`src/rtl/unipolar_rz_receiver.sv`:
```
// Unipolar RZ line receiver: measures each high pulse, classifies it as 0/1 against
// a midpoint threshold, assembles MSB-first words and detects the frame-ending low gap.
module unipolar_rz_receiver #(
   parameter int  DATA_WIDTH     = 24,
   parameter real CLOCK_RATE     = 50.0e6,
   parameter real ZERO_HIGH_TIME = 0.4e-6,
   parameter real ONE_HIGH_TIME  = 0.8e-6,
   parameter real RESET_TIME     = 50.0e-6
) (
   input  logic                  clock,
   input  logic                  reset,
   input  logic                  line,
   output logic [DATA_WIDTH-1:0] data,
   output logic                  valid,
   output logic                  frame_end,
   output logic                  error
);

   localparam int ZH       = int'(CLOCK_RATE * ZERO_HIGH_TIME);
   localparam int OH       = int'(CLOCK_RATE * ONE_HIGH_TIME);
   localparam int RST      = int'(CLOCK_RATE * RESET_TIME);
   localparam int THRESH   = (ZH + OH) / 2;
   localparam int MIN_HIGH = ZH / 2;
   localparam int MAX_HIGH = 2 * OH;
   localparam int CW       = $clog2(((RST > MAX_HIGH) ? RST : MAX_HIGH) + 2);
   localparam int BW       = $clog2(DATA_WIDTH + 1);

   localparam logic [CW-1:0] RST_C      = CW'(RST);
   localparam logic [CW-1:0] THRESH_C   = CW'(THRESH);
   localparam logic [CW-1:0] MIN_HIGH_C = CW'(MIN_HIGH);
   localparam logic [CW-1:0] MAX_HIGH_C = CW'(MAX_HIGH);
   localparam logic [BW-1:0] LAST_BIT   = BW'(DATA_WIDTH - 1);

   localparam logic [1:0] HUNT = 2'd0;
   localparam logic [1:0] LOW  = 2'd1;
   localparam logic [1:0] HIGH = 2'd2;

   logic                  line_m;
   logic                  line_s;
   logic                  line_d;
   logic [1:0]            state;
   logic [CW-1:0]         low_count;
   logic [CW-1:0]         high_count;
   logic [BW-1:0]         bit_count;
   logic [DATA_WIDTH-2:0] shift;

   logic                  rise;
   logic                  fall;
   logic [CW-1:0]         low_inc;
   logic [CW-1:0]         high_inc;
   logic                  rx_bit;
   logic [DATA_WIDTH-1:0] word_next;

   always_comb begin
      rise      = line_s & ~line_d;
      fall      = ~line_s & line_d;
      low_inc   = low_count + 1'b1;
      high_inc  = high_count + 1'b1;
      rx_bit    = (high_count >= THRESH_C);
      // Only DATA_WIDTH-1 bits are stored; the bit being received completes the word.
      word_next = {shift, rx_bit};
   end

   always_ff @(posedge clock) begin
      if (reset) begin
         line_m     <= 1'b0;
         line_s     <= 1'b0;
         line_d     <= 1'b0;
         state      <= HUNT;
         low_count  <= '0;
         high_count <= '0;
         bit_count  <= '0;
         shift      <= '0;
         data       <= '0;
         valid      <= 1'b0;
         frame_end  <= 1'b0;
         error      <= 1'b0;
      end else begin
         line_m    <= line;
         line_s    <= line_m;
         line_d    <= line_s;
         valid     <= 1'b0;
         frame_end <= 1'b0;
         error     <= 1'b0;

         case (state)
            HUNT: begin
               if (line_s) begin
                  low_count <= '0;
               end else if (low_inc == RST_C) begin
                  low_count <= RST_C;
                  frame_end <= 1'b1;
                  state     <= LOW;
               end else begin
                  low_count <= low_inc;
               end
            end

            LOW: begin
               if (rise) begin
                  high_count <= CW'(1);
                  state      <= HIGH;
               end else if (low_count != RST_C) begin
                  // Saturating counter: frame_end fires only on the cycle it reaches RST.
                  low_count <= low_inc;
                  if (low_inc == RST_C) begin
                     frame_end <= 1'b1;
                     if (bit_count != '0) begin
                        error     <= 1'b1;
                        bit_count <= '0;
                     end
                  end
               end
            end

            HIGH: begin
               if (fall) begin
                  if (high_count < MIN_HIGH_C) begin
                     error     <= 1'b1;
                     bit_count <= '0;
                     low_count <= '0;
                     state     <= HUNT;
                  end else begin
                     shift     <= word_next[DATA_WIDTH-2:0];
                     low_count <= CW'(1);
                     state     <= LOW;
                     if (bit_count == LAST_BIT) begin
                        data      <= word_next;
                        valid     <= 1'b1;
                        bit_count <= '0;
                     end else begin
                        bit_count <= bit_count + 1'b1;
                     end
                  end
               end else if (line_s) begin
                  if (high_inc > MAX_HIGH_C) begin
                     error     <= 1'b1;
                     bit_count <= '0;
                     low_count <= '0;
                     state     <= HUNT;
                  end else begin
                     high_count <= high_inc;
                  end
               end
            end

            default: begin
               low_count <= '0;
               bit_count <= '0;
               state     <= HUNT;
            end
         endcase
      end
   end

endmodule

```
`config.mk`:
```
export PLATFORM = ihp-sg13g2
export DESIGN_NAME = unipolar_rz_receiver
export DESIGN_NICKNAME = d
export VERILOG_FILES = /design/src/rtl/unipolar_rz_receiver.sv
export SDC_FILE = /design/constraint.sdc
export NUM_CORES = 1
export LEC_CHECK = 0
export BUFFER_PORTS_ARGS = -buffer_cell sg13g2_buf_2
export CORE_MARGIN = 20
export CORE_UTILIZATION = 50
export CTS_CLUSTER_DIAMETER = 50
export DETAILED_ROUTE_END_ITERATION = 10
export GPL_TIMING_DRIVEN = 1
export PLACE_DENSITY = 0.84
export REMOVE_ABC_BUFFERS = 1
export SLEW_MARGIN = 10
export SYNTH_ARGS = -nofsm -noshare
export SYNTH_HDL_FRONTEND = slang
export SYNTH_SLANG_ARGS = --single-unit
```
`constraint.sdc`:
```
create_clock -name clock -period 1.25 [get_ports clock]
set_input_delay 0.1875 -clock clock [delete_from_list [all_inputs] [get_ports clock]]
set_output_delay 0.1875 -clock clock [all_outputs]
set_load 0.01 [all_outputs]
```
## Word-level counts from Yosys, hierarchy flattened

Cells that the tools add are included.

- Flip-flop bits (word level): 84
- Output and inout port bits: 27
- Input port bits: 3
- Word-level logic and storage cells: 100

- Reduce and logical (&&, ||, !) cells: 10
- Equal/unequal tests: 17
- $add $sub $neg: 3
- Bitwise gates (word level): 8
- Magnitude comparators: 3
- Mux-type cells: 47

Operators with widths:

| operator | number |
|---|---|
| 12-bit two-way mux | 11 |
| 5-bit two-way mux | 9 |
| 12-bit case mux with 3 select lines | 1 |
| 12-bit by 1-bit adder with 12-bit output (second input constant) | 2 |
| 12-bit case mux with 2 select lines | 1 |
| 2-bit != test (second input constant) | 10 |
| 1-bit two-way mux | 15 |
| 5-bit case mux with 3 select lines | 1 |
| 12-bit == test (second input constant) | 1 |
| 12-bit by 5-bit >= comparator with 1-bit output (second input constant) | 1 |
| 12-bit by 7-bit > comparator with 1-bit output (second input constant) | 1 |
| 12-bit by 4-bit less-than comparator with 1-bit output (second input constant) | 1 |
| 2-bit two-way mux | 6 |
| 12-bit != test (second input constant) | 1 |
| 5-bit AND reduction | 2 |
| 4-bit AND reduction | 2 |
| 7-bit AND reduction | 1 |
| 3-bit != test (second input constant) | 2 |
| 1-bit inverter | 6 |
| 2-bit case mux with 3 select lines | 1 |
| 5-bit by 1-bit adder with 5-bit output (second input constant) | 1 |
| 5-bit == test (second input constant) | 1 |
| 5-bit nonzero test | 1 |
| 1-bit case mux with 2 select lines | 2 |
| other kinds (7) | 8 |

## Logic depth before layout (Yosys ltp)

Gate-level depths: netlist of the first run.

- Word-level depth: 6
- Gate-level depth with buffers: 8
- Gate-level depth less buffers: 6

## Worst setup path before layout of the first run

OpenSTA, ideal clock, no wires.

- Kind: reg2reg
- Start point: register state[1]
- End point: register data[11]
- Setup slack: 0.021 ns
- Library setup time: 0.127 ns
- Data required time: 1.123 ns
- Period minus slack after synthesis: 1.229 ns
- Cell stages (with the launch flop): 9
- Path buffers: 3
- Arrival: 1.102 ns
- Cells stage by stage: dfrbpq_1 -> buf_8 -> nor2b_2 -> nand3_1 -> buf_4 -> nor4_2 -> buf_8 -> nand2_2 -> a21oi_2

- Word-level cells in the longest chain between the ends: 2

RTL lines:

| element | RTL line | source |
|---|---|---|
| start, declared | 41 | `logic [1:0] state;` |
| start signal, assigned | 69 | `state <= HUNT;` |
| start signal, assigned | 93 | `state <= LOW;` |
| start signal, assigned | 102 | `state <= HIGH;` |
| 2-bit == test | 86 | `case (state)` |
| 4-bit AND reduction (no line) | n/a |  |
| end signal, assigned | 128 | `data <= word_next;` |
| end, declared | 13 | `output logic [DATA_WIDTH-1:0] data,` |

No other way between the ends.
A chain may end at the register's enable or synchronous reset.

## Final worst setup path of the first run

- Start point: register high_count[5]
- End point: register data[12]

- Word-level cells in the longest chain between the ends: 3

RTL lines:

| element | RTL line | source |
|---|---|---|
| start, declared | 43 | `logic [CW-1:0] high_count;` |
| start signal, assigned | 142 | `high_count <= high_inc;` |
| 12-bit by 4-bit less-than comparator with 1-bit output | 118 | `if (high_count < MIN_HIGH_C) begin` |
| 1-bit inverter (no line) | n/a |  |
| 4-bit AND reduction (no line) | n/a |  |

No other way between the ends.

==> impl_metrics.env, run 1 <==
export IMPL_min_period_over_period=1.06
export IMPL_fin_nets=649
export IMPL_setup_ws_ns=-0.0789
export IMPL_placedCellCount=605
export IMPL_synth_comb_area_leader="simple AND/OR/NAND/NOR gates"
export IMPL_antenna_found_initial=0
export IMPL_drtIter0Drc=375
export IMPL_syn2layout_area_growth_pct=34.8
export IMPL_synthXorXnorAreaFrac=0.00193
export IMPL_fill_cells=603
export IMPL_grt_max_degree=17
export IMPL_timing_worst_setup_path_type="reg -> reg"
export IMPL_final_cell_mix="tiehi, dfrbpq_1, buf_1"
export IMPL_synth_area_top_cells="dfrbpq_1, nand2_1, a21oi_1"
export IMPL_hold_class="in -> reg"
export IMPL_vdd_drop_max_v=0.00876
export IMPL_startpoint_type="register"
export IMPL_worst_pin_slew_ns=0.281
export IMPL_ys_warn_count=1
export IMPL_cp_max_fo=5
export IMPL_yosysTopAreaCell="dfrbpq_1"
export IMPL_synth_avg_cell_area_um2=16.9
export IMPL_rsz0062_at_grt="true"
export IMPL_core_area_mm2=0.0143
export IMPL_clock_latency_ns=0.34
export IMPL_power_per_cell_area_mw_per_mm2=544
export IMPL_cts_buffers_inserted=17
export IMPL_synthMuxAreaShare=0.00483
export IMPL_hold_depth=2
export IMPL_final_common_cell="tiehi"
export IMPL_period_needed_ns=1.33
export IMPL_cts_tree="done"
export IMPL_num_tap_cells=0
export IMPL_clock_root_buffer="buf_4"
export IMPL_synth_simple_area_share=0.251
export IMPL_htree_num_levels=4
export IMPL_cts_sinks=84
export IMPL_reg2regPathDepth=8
export IMPL_grt_usage=0.0703
export IMPL_drv_slew=0
export IMPL_max_cap_violations=0
export IMPL_p_leak_nw=337
export IMPL_synth_cell_area_mm2=0.00751
export IMPL_routed_wirelength_um=15600
export IMPL_grt_pass1_wl_um=21500
export IMPL_fmax_mhz=753
export IMPL_overflow=0
export IMPL_drtPass1Iterations=5
export IMPL_ctsLongestPathBuffers=2
export IMPL_violations="max-fanout violations, negative setup slack"
export IMPL_arrival_ns=1.54
export IMPL_netlist_instances=443
export IMPL_vias=3893
export IMPL_portBuffers=29
export IMPL_num_rows=31
export IMPL_endpoint_kind="register"
export IMPL_clk_transition_reported_paths_ns=0.03
export IMPL_dp_hpwl_um=9710
export IMPL_synth_top_area_share=0.548
export IMPL_fanout_violations=1
export IMPL_synth_seq_cells=84
export IMPL_final_core_util=0.708
export IMPL_finalHoldViolCount=0
export IMPL_viasPerCell=5.93
export IMPL_die_area_mm2=0.0264
export IMPL_start_util=0.526
export IMPL_synth_seq_area_share=0.548
export IMPL_diodes=0
export IMPL_die_h_um=163
export IMPL_tns_ns=-1.05
export IMPL_seq_area_mm2=0.00414
export IMPL_multi_input_area_mm2=0.00337
export IMPL_status="complete, but fails checks"
export IMPL_synth_top_flop_cell="dfrbpq_1"
export IMPL_wire_per_inst_um=23.8
export IMPL_ioPinCount=30
export IMPL_synth_compound_area_frac=0.144
export IMPL_dpl_worst_slack_ns=-0.140
export IMPL_place_congestion=0.475
export IMPL_relSlewSlack=0.888
export IMPL_drive_above_1_share=0.323
export IMPL_die_w_um=163
export IMPL_ant_nets=0
export IMPL_fin_worst_skew_ns=0.00368
export IMPL_ys_types=32
export IMPL_drc_errors=0
export IMPL_cp_data_required_time_ns=1.46
export IMPL_setup_violations_final=33
export IMPL_fin_cells=656
export IMPL_grt_pass1_vias=3569
cell usage after synthesis, types with 2 or more instances:
master    instances
nand3b_1          2
nand2_2          20
or4_1             2
o21ai_1          17
mux2_1            2
nor2_1           25
nand3_1          15
buf_1            10
inv_1            17
a221oi_1          5
nor2b_1           6
and3_1            6
a21o_1            4
dfrbpq_1         84
and4_1            4
a21oi_2          22
nand4_1          10
a21oi_1          51
and2_1           11
buf_4             3
a22oi_1           2
nand2_1          81
nor3_1           17
nand2b_1          9
buf_8             4
nor4_2            2
buf_2             7
where the power goes:
group | internal, mW | switching (mW)
clock network | 0.995 | 0.729
logic | 0.0311 | 0.0952
registers | 3.65 | 0.00768
total | 4.67 | 0.832
logic make-up after synthesis:
logic type,after synthesis
compound gates,101
xor+xnor,1
buf+inv,41
flops,84
mux,2
other cells,1
simple gates,213
layer usage:
| metal | routed length [um] | vias up | global-route usage |
|---|---|---|---|
| Metal5 | 18 | - | 0 |
| Metal4 | 1080 | 3 | 0.000869 |
| Metal3 | 5310 | 215 | 0.0927 |
| Metal2 | 9190 | 1756 | 0.201 |
| Metal1 | - | 1919 | - |
critical path: stages, from the launching register on:
cell      delay, ns
dfrbpq_2       0.20
nor4_2         0.19
nand4_1        0.19
and3_1         0.14
nand4_1        0.06
buf_4          0.15
buf_8          0.10
nand2_1        0.09
a21oi_2        0.08
worst paths after layout:
path / startpoint / endpoint / slack (ns)
max: high_count[5] / data[12] / -0.08
min: reset / bit_count[1] / 0.06
max reg2reg: high_count[5] / data[12] / -0.08
min reg2reg: line_m / line_s / 0.27
metrics by stage:
step / hold slack, ns / area (um2) / power, mW
floorplan: 0.237 / 7840 / 3.74
finish: 0.0612 / 10100 / 5.50
detailed placement: 0.257 / 8750 / 3.79
global placement: 0.250 / 8750 / 3.78
CTS: 0.0431 / 9300 / 5.49
global route: 0.0532 / 10100 / 5.65
layout make-up:
| cell class | instances | area share |
|---|---|---|
| Sequential cell | 84 | 0.409 |
| Multi-Input combinational cell | 317 | 0.333 |
| Timing Repair Buffer | 125 | 0.143 |
| Tie cell | 84 | 0.0603 |
| Clock buffer | 17 | 0.0387 |
| Inverter | 17 | 0.00915 |
| Clock inverter | 12 | 0.00646 |
what timing repair did:
| action | in CTS | in global routing |
|---|---|---|
| hold buffers | 1 | 0 |
| setup endpoints to repair | 64 | 76 |
| gates resized for setup | 13 | 118 |
| setup buffers | 4 | 21 |
| pin swaps | 7 | 60 |
| hold endpoints to repair | 1 | 0 |
state kept, by name, indices dropped and copies added, names as in the netlist:
register    cells
valid           1
state           2
line_d          1
shift          23
line_m          1
bit_count       5
low_count      12
high_count     12
data           24
line_s          1
error           1
frame_end       1
(Power assumes the default switching activity.)
==> inputs of run 2 (changes only) <==
--- a/config.mk
+++ b/config.mk
@@ -12,7 +12,6 @@
 export DETAILED_ROUTE_END_ITERATION = 10
 export GPL_TIMING_DRIVEN = 1
 export PLACE_DENSITY = 0.84
-export REMOVE_ABC_BUFFERS = 1
 export SLEW_MARGIN = 10
 export SYNTH_ARGS = -nofsm -noshare
 export SYNTH_HDL_FRONTEND = slang
==> run 2 against run 1 <==
  * Highest routed layer unchanged
  * Wire length fell by 9.5%
  * Sequential power about the same
  * Clock skew hardly changed
  * Cell area decreased by 3.4%
  * First-iteration DRC count is 36% lower
  * Non-clock buffer count grew 2
  * The run still ends with max-fanout violations, negative setup slack unresolved
  * Critical path type unchanged
==> impl_metrics.env, run 2 (synthesis results as in run 1) <==
export IMPL_drtIter0Drc=241
export IMPL_pwr_share_clk=0.312
export IMPL_setup_ws_ns=-0.0650
export IMPL_final_cell_mix="tiehi, dfrbpq_1, buf_1"
export IMPL_num_rows=31
export IMPL_grt_max_degree=17
export IMPL_startpoint_type="register"
export IMPL_drive_above_1_share=0.251
export IMPL_fin_worst_skew_ns=0.00414
export IMPL_relSlewSlack=0.881
export IMPL_finalHoldViolCount=0
export IMPL_die_w_um=163
export IMPL_ioPinCount=30
export IMPL_fin_nets=651
export IMPL_tns_ns=-0.156
export IMPL_final_common_cell="tiehi"
export IMPL_vias=3701
export IMPL_wire_per_inst_um=21.4
export IMPL_status="complete, but fails checks"
export IMPL_finalInstanceArea_mm2=0.00977
export IMPL_fanout_violations=1
export IMPL_diodes=0
export IMPL_p_leak_nw=346
export IMPL_cp_slowest_stage_delay_ns=0.23
export IMPL_cp_data_required_time_ns=1.46
export IMPL_fin_cells=658
export IMPL_clock_root_buffer="buf_4"
export IMPL_top_regs="data: 24 flops, shift: 23 flops"
export IMPL_place_area_mm2=0.00878
export IMPL_grt_pass1_wl_um=21800
export IMPL_place_congestion=0.485
export IMPL_ant_nets=0
export IMPL_cp_max_fo=8
export IMPL_die_area_mm2=0.0264
export IMPL_internal_power_mw=4.67
export IMPL_placedCellCount=604
export IMPL_max_cap_violations=0
export IMPL_hold_class="in -> reg"
export IMPL_dp_hpwl_um=10100
export IMPL_crit_slowest_cell="or4_1"
export IMPL_die_h_um=163
export IMPL_switching_share=0.148
export IMPL_drtPass1Iterations=4
export IMPL_rsz0062_at_grt="true"
export IMPL_clk_transition_reported_paths_ns=0.04
export IMPL_power_per_cell_area_mw_per_mm2=561
export IMPL_vdd_drop_max_v=0.00673
export IMPL_endpoint_kind="register"
export IMPL_drc_errors=0
export IMPL_p_switching_mw=0.811
export IMPL_min_period_over_period=1.05
export IMPL_worst_pin_slew_ns=0.298
export IMPL_cts_buffers_inserted=17
export IMPL_start_util=0.526
export IMPL_drv_slew=0
export IMPL_cts_sinks=84
export IMPL_violations="max-fanout violations, negative setup slack"
export IMPL_grt_usage=0.0710
export IMPL_antenna_found_initial=0
export IMPL_core_area_mm2=0.0143
export IMPL_timing_worst_setup_path_type="reg -> reg"
export IMPL_fmax_mhz=760
export IMPL_setup_violations_final=4
export IMPL_viasPerCell=5.62
export IMPL_hold_ws_ns=0.142
export IMPL_htree_num_levels=4
export IMPL_dpl_worst_slack_ns=-0.0614
export IMPL_power_frac_seq=0.667
export IMPL_syn2layout_area_growth_pct=30.1
export IMPL_cp_cell_sequence="buf_1 -> nand4_1 -> or4_1 -> buf_2 -> a21oi_2 -> a21oi_2 -> buf_1 -> o21ai_1 -> nor2_1"
export IMPL_comb_power_share=0.021
export IMPL_period_needed_ns=1.31
export IMPL_cts_tree="done"
export IMPL_clock_latency_ns=0.33
export IMPL_num_tap_cells=0
export IMPL_largest_reg_flops=24
export IMPL_grt_pass1_vias=3562
export IMPL_overflow=0
export IMPL_top_register="data"
export IMPL_ctsLongestPathBuffers=2
export IMPL_portBuffers=29
export IMPL_routed_wirelength_um=14100
export IMPL_arrival_ns=1.53
==> run 2: through the flow <==
| stage | power, mW | utilization |
|---|---|---|
| final | 5.48 | 0.684 |
| after floorplan | 3.76 | - |
| after detailed placement | 3.79 | 0.615 |
| after CTS | 5.50 | 0.653 |
| after global routing | 5.63 | 0.684 |
| after global placement | 3.79 | 0.615 |
==> run 2: path summary, 6_finish.rpt <==
| check | startpoint | to | slack (ns) | cells past startpoint |
|---|---|---|---|---|
| worst max-delay path | high_count[7] | high_count[6] | -0.06 | 9 |
| worst min-delay path | reset | bit_count[4] | 0.14 | 3 |
| worst max register to register | high_count[7] | high_count[6] | -0.06 | 9 |
| worst min register to register | line_m | line_s | 0.27 | 1 |
==> run 2: cell type report <==
| type | instances | area (um2) |
|---|---|---|
| inverter | 17 | 92.5 |
| sequential | 84 | 4130 |
| fill | 646 | 4520 |
| clock buffer | 17 | 392 |
| tie | 84 | 610 |
| timing repair buffer | 127 | 1270 |
| multi-input combinational | 317 | 3200 |
| clock inverter | 12 | 65.3 |
==> run 2: timing repair <==
action | 4_1_cts | 5_1_grt
setup buffers | 4 | 21
endpoints found under the setup margin | 58 | 72
pin swaps | 5 | 47
hold buffers | 1 | 0
hold endpoints to repair | 1 | 0
gates resized for setup | 11 | 57
==> run 2: power by group through the flow <==
stage | sequential [mW] | clock [mW] | combinational, mW
after floorplan | 3.69 | 0 | 0.0720
after global placement | 3.69 | 0 | 0.0986
after detailed placement | 3.69 | 0 | 0.101
after CTS | 3.65 | 1.74 | 0.104
after global routing | 3.65 | 1.85 | 0.129
final | 3.65 | 1.71 | 0.117
==> run 2: metal layers <==
metal   share of wire  vias up  GRT usage  wire length [um]
Metal4          0.037        6   0.000522               524
Metal1              -     1915          -                 -
Metal2           0.58     1665      0.196              8210
Metal5         0.0030        -          0                43
Metal3           0.38      115     0.0992              5330
==> run 2: critical path, delay by kind of cell, from the launching register on <==
kind	cells	cell delay, ns
compound gates	3	0.31
simple gates	3	0.41
buf+inv	3	0.28
flops	1	0.20
==> inputs of run 3 (changes only) <==
--- a/config.mk
+++ b/config.mk
@@ -12,6 +12,7 @@
 export DETAILED_ROUTE_END_ITERATION = 10
 export GPL_TIMING_DRIVEN = 1
 export PLACE_DENSITY = 0.84
+export RECOVER_POWER = 100
 export SLEW_MARGIN = 10
 export SYNTH_ARGS = -nofsm -noshare
 export SYNTH_HDL_FRONTEND = slang
==> constraint.sdc (replaced) <==
create_clock -name clock -period 1.1 [get_ports clock]
set_input_delay 0.165 -clock clock [delete_from_list [all_inputs] [get_ports clock]]
set_output_delay 0.165 -clock clock [all_outputs]
set_load 0.01 [all_outputs]
==> run 3 against run 2 <==
  * The flow still finishes with violations (max-fanout violations, negative setup slack)
  * Global-route usage grew 1.7 points
  * Flip-flop and latch count stayed put
  * Cell count rose by 6.8%
  * Sequential share of layout area shrank 3.5 points
  * Non-clock buffer count is 42 higher
  * Fmax is 5.3% lower
  * Combinational power rose by 37%
  * Clock skew grew 0.0072 ns
  * Core utilization increased by 6.2 points
  * Largest power group unchanged
==> impl_metrics.env, run 3 (synthesis results as in run 1) <==
export IMPL_finalHoldViolCount=0
export IMPL_clk_transition_reported_paths_ns=0.04
export IMPL_clock_latency_ns=0.34
export IMPL_htree_num_levels=4
export IMPL_core_area_mm2=0.0143
export IMPL_hold_class="reg -> reg"
export IMPL_fin_nets=693
export IMPL_die_area_mm2=0.0264
export IMPL_overflow=0
export IMPL_drtIter0Drc=396
export IMPL_p_leak_nw=319
export IMPL_fin_worst_skew_ns=0.0113
export IMPL_timing_worst_setup_path_type="reg -> reg"
export IMPL_cp_top_family="simple AND/OR/NAND/NOR gates"
export IMPL_worst_pin_slew_ns=0.214
export IMPL_cts_sinks=84
export IMPL_crit_slowest_cell="dfrbpq_2"
export IMPL_drive_above_1_share=0.347
export IMPL_cts_buffers_inserted=17
export IMPL_max_cap_violations=0
export IMPL_vias=4240
export IMPL_dp_hpwl_um=10800
export IMPL_final_common_cell="buf_1"
export IMPL_ctsLongestPathBuffers=2
export IMPL_cp_data_required_time_ns=1.32
export IMPL_wire_per_inst_um=26.3
export IMPL_cp_max_fo=6
export IMPL_ioPinCount=30
export IMPL_ant_nets=0
export IMPL_vdd_drop_max_v=0.0103
export IMPL_viasPerCell=6.03
export IMPL_clock_root_buffer="buf_4"
export IMPL_power_per_cell_area_mw_per_mm2=596
export IMPL_final_core_util=0.746
export IMPL_min_period_over_period=1.26
export IMPL_wl_metal2_um=10200
export IMPL_diodes=0
export IMPL_cts_tree="done"
export IMPL_top_regs="data: 24 flops, shift: 23 flops"
export IMPL_metal4_length_um=2040
export IMPL_rsz0062_at_grt="true"
export IMPL_antenna_found_initial=0
export IMPL_cp_cell_sequence="nor4_2 -> nand4_1 -> and3_1 -> buf_2 -> buf_8 -> buf_2 -> o21ai_1 -> o21ai_1 -> and2_1"
export IMPL_drtPass1Iterations=4
export IMPL_die_w_um=163
export IMPL_setup_violations_final=80
export IMPL_place_area_mm2=0.00907
export IMPL_route_metal3_wl_um=6150
export IMPL_power_mw=6.36
export IMPL_cp_num_buf_inv=3
export IMPL_syn2layout_area_growth_pct=42.0
export IMPL_relSlewSlack=0.915
export IMPL_grt_pass1_wl_um=26300
export IMPL_placedCellCount=638
export IMPL_violations="max-fanout violations, negative setup slack"
export IMPL_endpoint_kind="register"
export IMPL_period_needed_ns=1.39
export IMPL_top_register="data"
export IMPL_finalInstanceArea_mm2=0.0107
export IMPL_start_util=0.526
export IMPL_startpoint_type="register"
export IMPL_grt_max_degree=17
export IMPL_fanout_violations=1
export IMPL_final_cell_mix="buf_1, tiehi, dfrbpq_1"
export IMPL_setup_ws_ns=-0.288
export IMPL_grt_usage=0.0879
export IMPL_fin_cells=703
export IMPL_drc_errors=0
export IMPL_die_h_um=163
export IMPL_fmax_mhz=720
export IMPL_place_congestion=0.482
export IMPL_routed_wirelength_um=18500
export IMPL_num_tap_cells=0
export IMPL_grt_pass1_vias=4005
export IMPL_portBuffers=29
export IMPL_largest_reg_flops=24
export IMPL_num_rows=31
export IMPL_arrival_ns=1.61
export IMPL_fill_cells=542
export IMPL_cp_slowest_stage_delay_ns=0.22
export IMPL_drv_slew=0
export IMPL_status="complete, but fails checks"
[run 3: changes by cell type in the layout (fill, tap and decap cells not counted), moves of 6 or more]
cell,before,now
buf_16,3,9
a21oi_1,44,21
buf_2,42,48
nor2_1,25,19
a21oi_2,29,52
nand2_2,36,69
buf_1,70,100
nand2_1,65,32
nor2_2,0,6
[run 3: where the power goes]
part	total (mW)	internal, mW	switching [mW]
clock	2.05	1.16	0.885
sequential	4.15	4.14	0.00750
combinational	0.160	0.0456	0.114
[run 3: worst paths after layout]
path	start	end	slack (ns)	depth (start not counted)
max	high_count[5]	bit_count[3]	-0.29	9
min	line_m	line_s	0.28	1
max reg2reg	high_count[5]	bit_count[3]	-0.29	9
min reg2reg	line_m	line_s	0.28	1
[run 3: metal layers]
layer   track usage  part of all wire  vias to the layer above
Metal5            0            0.0031                        -
Metal4      0.00748              0.11                        5
Metal3        0.104              0.33                      260
Metal2        0.260              0.55                     1976
Metal1            -                 -                     1999
[run 3: layout make-up]
cell class	instances	area, um2	share of cell area
Multi-Input combinational cell	317	3500	0.328
Clock inverter	12	65.3	0.00613
Tie cell	84	610	0.0572
Timing Repair Buffer	169	1850	0.174
Sequential cell	84	4130	0.388
Inverter	17	92.5	0.00868
Clock buffer	20	414	0.0388
[run 3: what timing repair did]
action | 4_1_cts | 5_1_grt
endpoints found under the setup margin | 79 | 80
pin swaps | 63 | 30
hold buffers | 2 | 0
hold endpoints to repair | 5 | 0
setup buffers | 17 | 20
gates resized for setup | 95 | 49
[run 3: per-stage QoR]
| stage | hold WS, ns | setup slack [ns] | TNS, ns |
|---|---|---|---|
| 2_1_floorplan | 0.246 | -0.0834 | -1.70 |
| 3_3_place_gp | 0.248 | -0.137 | -6.22 |
| 3_5_place_dp | 0.264 | -0.227 | -13.25 |
| 4_1_cts | 0.272 | -0.187 | -8.78 |
| 5_1_grt | 0.284 | -0.374 | -23.46 |
| 6_report | 0.282 | -0.288 | -16.21 |
